==> src/rtl/instr_mem_ctrl_pkg.sv <==
// Shared types and address decoding for the instruction memory controller.
// Optional feature macro: INSTR_MEM_PARITY_EN (adds a stored even-parity bit per word).
package instr_mem_pkg;

  typedef enum logic [1:0] {
    FAULT_NONE     = 2'b00,
    FAULT_MISALIGN = 2'b01,
    FAULT_RANGE    = 2'b10,
    FAULT_PARITY   = 2'b11
  } fault_e;

  typedef enum logic {
    ST_EMPTY = 1'b0,
    ST_FULL  = 1'b1
  } state_e;

  // Classifies a byte address against a word array of 2**idx_w entries whose
  // words span 2**off_w bytes. Misalignment wins over out-of-range. Loads pass
  // ignore_low=1 because their low byte bits are simply discarded. Addresses
  // are zero-extended to 64 bits by the caller, so ADDR_W must not exceed 64.
  function automatic fault_e addr_decode(input logic [63:0] addr,
                                         input int unsigned off_w,
                                         input int unsigned idx_w,
                                         input logic ignore_low);
    logic [63:0] low_mask;
    low_mask = (64'd1 << off_w) - 64'd1;
    if (!ignore_low && ((addr & low_mask) != 64'd0)) return FAULT_MISALIGN;
    if ((addr >> (off_w + idx_w)) != 64'd0) return FAULT_RANGE;
    return FAULT_NONE;
  endfunction

endpackage

==> src/rtl/instr_mem_ctrl_if.sv <==
// Fetch and loader bus of the instruction memory. The memory is the slave,
// the fetch stage / program loader side is the master.
interface instr_mem_ctrl_if #(
  parameter int DATA_W = 32,
  parameter int ADDR_W = 32
);
  logic              reqValid;
  logic              reqReady;
  logic [ADDR_W-1:0] reqAddr;
  logic              rspValid;
  logic              rspReady;
  logic [DATA_W-1:0] rspData;
  logic [1:0]        rspFault;
  logic              loadEn;
  logic [ADDR_W-1:0] loadAddr;
  logic [DATA_W-1:0] loadData;

  modport master (
    output reqValid, reqAddr, rspReady, loadEn, loadAddr, loadData,
    input  reqReady, rspValid, rspData, rspFault
  );

  modport slave (
    input  reqValid, reqAddr, rspReady, loadEn, loadAddr, loadData,
    output reqReady, rspValid, rspData, rspFault
  );
endinterface

==> src/rtl/instr_mem_ctrl_array.sv <==
// Word storage: one write port, one registered read port. A read and a write
// to the same word on the same edge return the word as it was before the write.
module instr_mem_array #(
  parameter int WIDTH = 32,
  parameter int DEPTH = 64,
  parameter int IDX_W = $clog2(DEPTH)
) (
  input  logic             clk,
  input  logic             resetN,
  input  logic             wr_en,
  input  logic [IDX_W-1:0] wr_idx,
  input  logic [WIDTH-1:0] wr_word,
  input  logic             rd_en,
  input  logic [IDX_W-1:0] rd_idx,
  output logic [WIDTH-1:0] rd_word
);

  logic [WIDTH-1:0] mem_q [DEPTH];
  logic [WIDTH-1:0] rd_word_q;
  logic [WIDTH-1:0] rd_word_d;

  // Capture the addressed word only on a read, otherwise hold the last word.
  always_comb begin
    rd_word_d = rd_word_q;
    if (rd_en) rd_word_d = mem_q[rd_idx];
  end

  // Read register clears on reset so the response data starts at zero.
  always_ff @(posedge clk or negedge resetN) begin
    if (!resetN) rd_word_q <= '0;
    else         rd_word_q <= rd_word_d;
  end

  // Storage itself is never reset; a program survives a reset pulse.
  always_ff @(posedge clk) begin
    if (wr_en) mem_q[wr_idx] <= wr_word;
  end

  assign rd_word = rd_word_q;

endmodule

==> src/rtl/instr_mem_ctrl.sv <==
// Synchronous-read instruction memory for the fetch stage: byte-addressed
// req/rsp handshake with one cycle latency, a write-only loader port, and
// fault reporting for misaligned, out-of-range and (optionally) parity errors.
// Optional feature macro: INSTR_MEM_PARITY_EN.
module instr_mem_ctrl
  import instr_mem_pkg::*;
#(
  parameter int DATA_W = 32,
  parameter int DEPTH  = 64,
  parameter int ADDR_W = 32
) (
  input  logic             clk,
  input  logic             resetN,
  instr_mem_ctrl_if.slave  bus
);

  localparam int unsigned OFF_W = $clog2(DATA_W / 8);
  localparam int unsigned IDX_W = $clog2(DEPTH);
`ifdef INSTR_MEM_PARITY_EN
  localparam int MEM_W = DATA_W + 1;
`else
  localparam int MEM_W = DATA_W;
`endif

  state_e             state_q, state_d;
  fault_e             fault_q, fault_d;
  fault_e             req_fault;
  fault_e             load_fault;
  logic               accept;
  logic               rd_en;
  logic               wr_en;
  logic [IDX_W-1:0]   rd_idx;
  logic [IDX_W-1:0]   wr_idx;
  logic [MEM_W-1:0]   wr_word;
  logic [MEM_W-1:0]   rd_word;
  logic               parity_err;

  // Classify both incoming addresses; loads only care about range.
  always_comb begin
    req_fault  = addr_decode(64'(bus.reqAddr), OFF_W, IDX_W, 1'b0);
    load_fault = addr_decode(64'(bus.loadAddr), OFF_W, IDX_W, 1'b1);
  end

  assign rd_idx = bus.reqAddr[OFF_W +: IDX_W];
  assign wr_idx = bus.loadAddr[OFF_W +: IDX_W];

  // A new request fits whenever the output register is empty or draining now.
  assign bus.reqReady = (state_q == ST_EMPTY) || bus.rspReady;
  assign accept       = bus.reqValid && bus.reqReady;
  assign rd_en        = accept && (req_fault == FAULT_NONE);
  assign wr_en        = bus.loadEn && (load_fault == FAULT_NONE);

`ifdef INSTR_MEM_PARITY_EN
  assign wr_word = {^bus.loadData, bus.loadData};
`else
  assign wr_word = bus.loadData;
`endif

  instr_mem_array #(
    .WIDTH (MEM_W),
    .DEPTH (DEPTH),
    .IDX_W (IDX_W)
  ) u_array (
    .clk     (clk),
    .resetN  (resetN),
    .wr_en   (wr_en),
    .wr_idx  (wr_idx),
    .wr_word (wr_word),
    .rd_en   (rd_en),
    .rd_idx  (rd_idx),
    .rd_word (rd_word)
  );

  // Next-state of the output register: fill on accept, drain when consumed.
  always_comb begin
    state_d = state_q;
    fault_d = fault_q;
    if (accept) begin
      state_d = ST_FULL;
      fault_d = req_fault;
    end else if (bus.rspReady) begin
      state_d = ST_EMPTY;
    end
  end

  // Handshake state and the latched fault code of the current response.
  always_ff @(posedge clk or negedge resetN) begin
    if (!resetN) begin
      state_q <= ST_EMPTY;
      fault_q <= FAULT_NONE;
    end else begin
      state_q <= state_d;
      fault_q <= fault_d;
    end
  end

  // The parity check only means something when the array was actually read.
`ifdef INSTR_MEM_PARITY_EN
  assign parity_err = (fault_q == FAULT_NONE) && (^rd_word);
`else
  assign parity_err = 1'b0;
`endif

  assign bus.rspValid = (state_q == ST_FULL);
  assign bus.rspFault = parity_err ? FAULT_PARITY : fault_q;
  assign bus.rspData  = ((fault_q != FAULT_NONE) || parity_err) ? '0 : rd_word[DATA_W-1:0];

endmodule

==> src/flat_wrapper.sv <==
// flat-port wrapper written by rule: the top's interface ports become plain ports
module instr_mem_ctrl_flat import instr_mem_pkg::*;
#(
  parameter int DATA_W = 32,
  parameter int DEPTH  = 64,
  parameter int ADDR_W = 32
)
  (clk, resetN, bus_reqValid, bus_reqAddr, bus_rspReady, bus_loadEn, bus_loadAddr, bus_loadData, bus_reqReady, bus_rspValid, bus_rspData, bus_rspFault);
  instr_mem_ctrl_if #(.DATA_W(DATA_W), .ADDR_W(ADDR_W)) bus_i ();
  input  logic clk;
  input  logic resetN;
  input wire logic [$bits(bus_i.reqValid)-1:0] bus_reqValid;
  input wire logic [$bits(bus_i.reqAddr)-1:0] bus_reqAddr;
  input wire logic [$bits(bus_i.rspReady)-1:0] bus_rspReady;
  input wire logic [$bits(bus_i.loadEn)-1:0] bus_loadEn;
  input wire logic [$bits(bus_i.loadAddr)-1:0] bus_loadAddr;
  input wire logic [$bits(bus_i.loadData)-1:0] bus_loadData;
  output wire logic [$bits(bus_i.reqReady)-1:0] bus_reqReady;
  output wire logic [$bits(bus_i.rspValid)-1:0] bus_rspValid;
  output wire logic [$bits(bus_i.rspData)-1:0] bus_rspData;
  output wire logic [$bits(bus_i.rspFault)-1:0] bus_rspFault;
  assign bus_i.reqValid = bus_reqValid;
  assign bus_i.reqAddr = bus_reqAddr;
  assign bus_i.rspReady = bus_rspReady;
  assign bus_i.loadEn = bus_loadEn;
  assign bus_i.loadAddr = bus_loadAddr;
  assign bus_i.loadData = bus_loadData;
  assign bus_reqReady = bus_i.reqReady;
  assign bus_rspValid = bus_i.rspValid;
  assign bus_rspData = bus_i.rspData;
  assign bus_rspFault = bus_i.rspFault;
  instr_mem_ctrl #(.DATA_W(DATA_W), .DEPTH(DEPTH), .ADDR_W(ADDR_W)) u_core (.clk(clk), .resetN(resetN), .bus(bus_i));
endmodule
==> config.mk <==
export PLATFORM = asap7
export DESIGN_NAME = instr_mem_ctrl_flat
export DESIGN_NICKNAME = d
export VERILOG_FILES = /design/src/rtl/instr_mem_ctrl_pkg.sv /design/src/rtl/instr_mem_ctrl_if.sv /design/src/rtl/instr_mem_ctrl_array.sv /design/src/rtl/instr_mem_ctrl.sv /design/src/flat_wrapper.sv
export SDC_FILE = /design/constraint.sdc
export NUM_CORES = 2
export LEC_CHECK = 0
export BUFFER_PORTS_ARGS = -buffer_cell BUFx2_ASAP7_75t_R
export CAP_MARGIN = 20
export CORE_ASPECT_RATIO = 0.75
export CORE_MARGIN = 3
export CORE_UTILIZATION = 60
export CORNER = BC
export CTS_CLUSTER_DIAMETER = 50
export DETAILED_ROUTE_END_ITERATION = 10
export PLACE_DENSITY_LB_ADDON = 0.1
export SLEW_MARGIN = 20
export SYNTH_ARGS = -nofsm -noshare
export SYNTH_HDL_FRONTEND = slang
export SYNTH_SLANG_ARGS = --single-unit
==> constraint.sdc <==
# times in ps, capacitances in fF
create_clock -name clk -period 460 [get_ports clk]
set_input_delay 92 -clock clk [delete_from_list [all_inputs] [get_ports clk]]
set_output_delay 92 -clock clk [all_outputs]
set_load 5 [all_outputs]
==> impl_metrics.py <==
metrics = {
    "min_path": {
        "hold_path_class": "input port to register",
        "whs_path_depth": 3,
        "hold_end": "u_core.bus.rspValid",
        "min_from": "bus_reqValid",
    },
    "drt": {
        "first_pass_iters": 5,
        "post_drt_wl_per_cell_um": 3.01,
        "vias": 97600,
        "final_antenna_net_count": 0,
        "drc": 0,
        "drt-total-wl_um": 34200,
        "via_per_inst": 8.58,
        "drt_iter0_drc": 2337,
    },
    "final_layout": {
        "antenna_cells": 0,
        "final_common_cell": "NAND2x1",
        "layout_common_cells": "NAND2x1, OA21x2, DFFHQNx1",
        "regArea_um2": 610,
        "fill_cells": 12100,
        "multi_input_area_um2": 694,
        "drive_gt1_frac": 0.382,
        "syn_to_final_growth_pct": 0.526,
        "nets": 10900,
        "utilization": 0.610,
    },
    "grt": {
        "grt_pass1_vias": 82900,
        "grtUsageTotal": 0.128,
        "grt_max_degree": 83,
        "gr-total-overflow": 0,
        "grt_pass1_wl_um": 49700,
    },
    "timing": {
        "min_period_over_period": 0.872,
        "skew_ps": 14.8,
        "maxSlewHeadroom": 0.214,
        "finalSetupViolCount": 0,
        "tns_ps": 0,
        "min_period_ps": 401,
        "slew_viol_final": 0,
        "final_hold_viol_count": 0,
        "max_freq_ghz": 2.49,
        "rsz0062_at_grt": "no",
        "worst_pin_slew_ps": 251,
    },
    "status": {
        "outcome": "finished, final reports clean",
    },
    "setup_path": {
        "worstSetupEndpointType": "primary output",
        "required_ps": 368,
        "arrival_ps": 309,
        "critPathKind": "register to primary output",
        "r2r_end": "u_core.u_array.rd_word[4]",
        "reg2reg_slack_ps": 164,
        "r2r.worst_path.cells": 7,
        "cp_max_fo": 25,
        "cp-start-kind": "register",
        "r2r_start": "u_core.bus.rspValid",
    },
    "power_and_ir_drop": {
        "power_frac_clock": 0.442,
        "power_density_nw_per_um2": 9360,
        "switchingPower_mw": 3.00,
        "p_sw_frac": 0.217,
        "internal_power_mw": 10.8,
        "p_leak_nw": 1080,
        "power_frac_comb": 0.069,
        "seq_power_share": 0.489,
        "ir_worst_vdd_mv": 7.99,
    },
    "clock_tree": {
        "clock_latency_ps": 95,
        "cts_buffer_depth": 3,
        "cts_root_buffer": "BUFx16f",
        "cts.clk_slew.worst_paths_ps": 15,
        "cts_resized": 0,
        "cts_buffers": 99,
        "clock_sinks": 2083,
        "cts_tree": "done",
        "htreeDepth": 3,
    },
    "synthesis": {
        "ys_types": 33,
        "netlist_area_um2": 1470,
        "synth-seq-cells": 2083,
        "synthCells": 11200,
        "avgSynthCellArea_um2": 0.131,
        "ys_warn_count": 1,
        "synth-seq-area-share": 0.416,
    },
    "floorplanning": {
        "core_um2": 2420,
        "initial_utilization": 0.607,
        "io_pins": 137,
        "rows": 157,
        "die_y_um": 48.8,
        "die_area_um2": 3080,
        "fp.dieW_um": 63.1,
    },
    "job": {
        "drv_cap": 0,
    },
    "placement": {
        "dp_hpwl_um": 21900,
        "port_buffers": 134,
        "finalWeightedCongestion": 0.593,
    },
}
-- power groups by stage --
stage | Clock [mW] | Sequential, mW | Combinational (mW)
2_1_floorplan | 0 | 7.02 | 0.755
3_3_place_gp | 0 | 7.02 | 0.930
3_5_place_dp | 0 | 7.02 | 0.934
4_1_cts | 6.13 | 6.77 | 0.936
5_1_grt | 6.31 | 6.75 | 0.977
6_report | 6.11 | 6.76 | 0.947
-- per-layer routing --
| metal | track usage | part of all wire | vias to the layer above | wire length, um |
|---|---|---|---|---|
| M1 | - | - | 36100 | - |
| M2 | 0.328 | 0.40 | 55000 | 13700 |
| M3 | 0.248 | 0.46 | 5952 | 15700 |
| M4 | 0.0245 | 0.11 | 449 | 3910 |
| M5 | 0.0211 | 0.025 | 12 | 851 |
| M6 | 0 | 0.00088 | 4 | 30 |
| M7 | 0 | 0.00026 | - | 9 |
-- area by class of cell --
cell class,instances,share of cell area
multi-input cells,7136,0.470
repair buffers,551,0.0389
clock buffers,164,0.0383
flip-flops and latches,2083,0.414
tie cells,35,0.00104
clock inverters,16,0.00112
well taps,473,0.00935
inverters,914,0.0272
-- how the worst max path moves through the flow --
stage                                 start                     endpoint  cells after the start
after floorplan            bus_loadAddr[18]  u_core.u_array.mem_q[7][10]                     10
after global routing      u_core.fault_q[1]              bus_rspData[13]                      4
after detailed placement     bus_reqAddr[4]    u_core.u_array.rd_word[7]                     10
after global placement       bus_reqAddr[4]    u_core.u_array.rd_word[7]                     10
final                     u_core.fault_q[1]               bus_rspData[7]                      4
after CTS                 u_core.fault_q[1]               bus_rspData[7]                      4
-- stage by stage --
| stage | area [um2] | hold WS [ps] | std cells | total power, mW | setup WS [ps] |
|---|---|---|---|---|---|
| floorplan | 1470 | 40.5 | 11300 | 7.77 | 144 |
| global placement | 1420 | 41.5 | 11200 | 7.95 | 43.4 |
| detailed placement | 1420 | 41.9 | 11200 | 7.95 | 45.1 |
| CTS | 1470 | 0.856 | 11400 | 13.8 | 39.7 |
| global route | 1480 | 8.19 | 11400 | 14.0 | 45.8 |
| finish | 1480 | 17.5 | 11400 | 13.8 | 59.0 |
-- synth_stat cells, drive strengths merged --
cell / count / area [um2]
AND2: 69 / 6.04
OA33: 12 / 1.75
NAND2: 2978 / 261
AO33: 17 / 2.48
OR4: 87 / 8.88
OA211: 980 / 114
AOI211: 29 / 5.07
OR5: 23 / 2.68
AO221: 4 / 0.583
OA22: 1 / 0.146
OAI21: 19 / 2.22
AOI21: 5 / 0.583
OA21: 2198 / 224
DFFHQN: 2048 / 597
OR2: 78 / 6.82
AND3: 83 / 7.26
INV: 914 / 40.0
NOR2: 58 / 5.07
OA222: 5 / 0.875
AND4: 6 / 0.612
NOR3: 10 / 1.60
AO21: 137 / 12.0
TIEHI: 1 / 0.0437
BUF: 1100 / 124
OR3: 336 / 29.6
DFFASRHQN: 35 / 13.3
AO32: 1 / 0.117
-- critical path, stage by stage (launching register included) --
cell         delay [ps]
DFFASRHQNx1          50
NAND2x1              57
BUFx3                48
NOR2x1               16
BUFx2                23
-- sequential cells by signal, summed over array words and instances, names as in the netlist --
register                count
u_core.u_array.mem_q     2048
u_core.bus.rspValid         1
u_core.fault_q              2
u_core.u_array.rd_word     32
-- cells by family after synthesis --
group | share of synthesized area
buf+inv | 0.112
flops | 0.416
simple gates | 0.224
other cells | 0.0000298
compound gates | 0.248
-- timing repair --
action,4_1_cts,5_1_grt
setup buffers,0,0
setup endpoints to repair,0,0
hold buffers,1,0
endpoints found under the hold margin,1,0
Power figures use the tool's default switching activity.
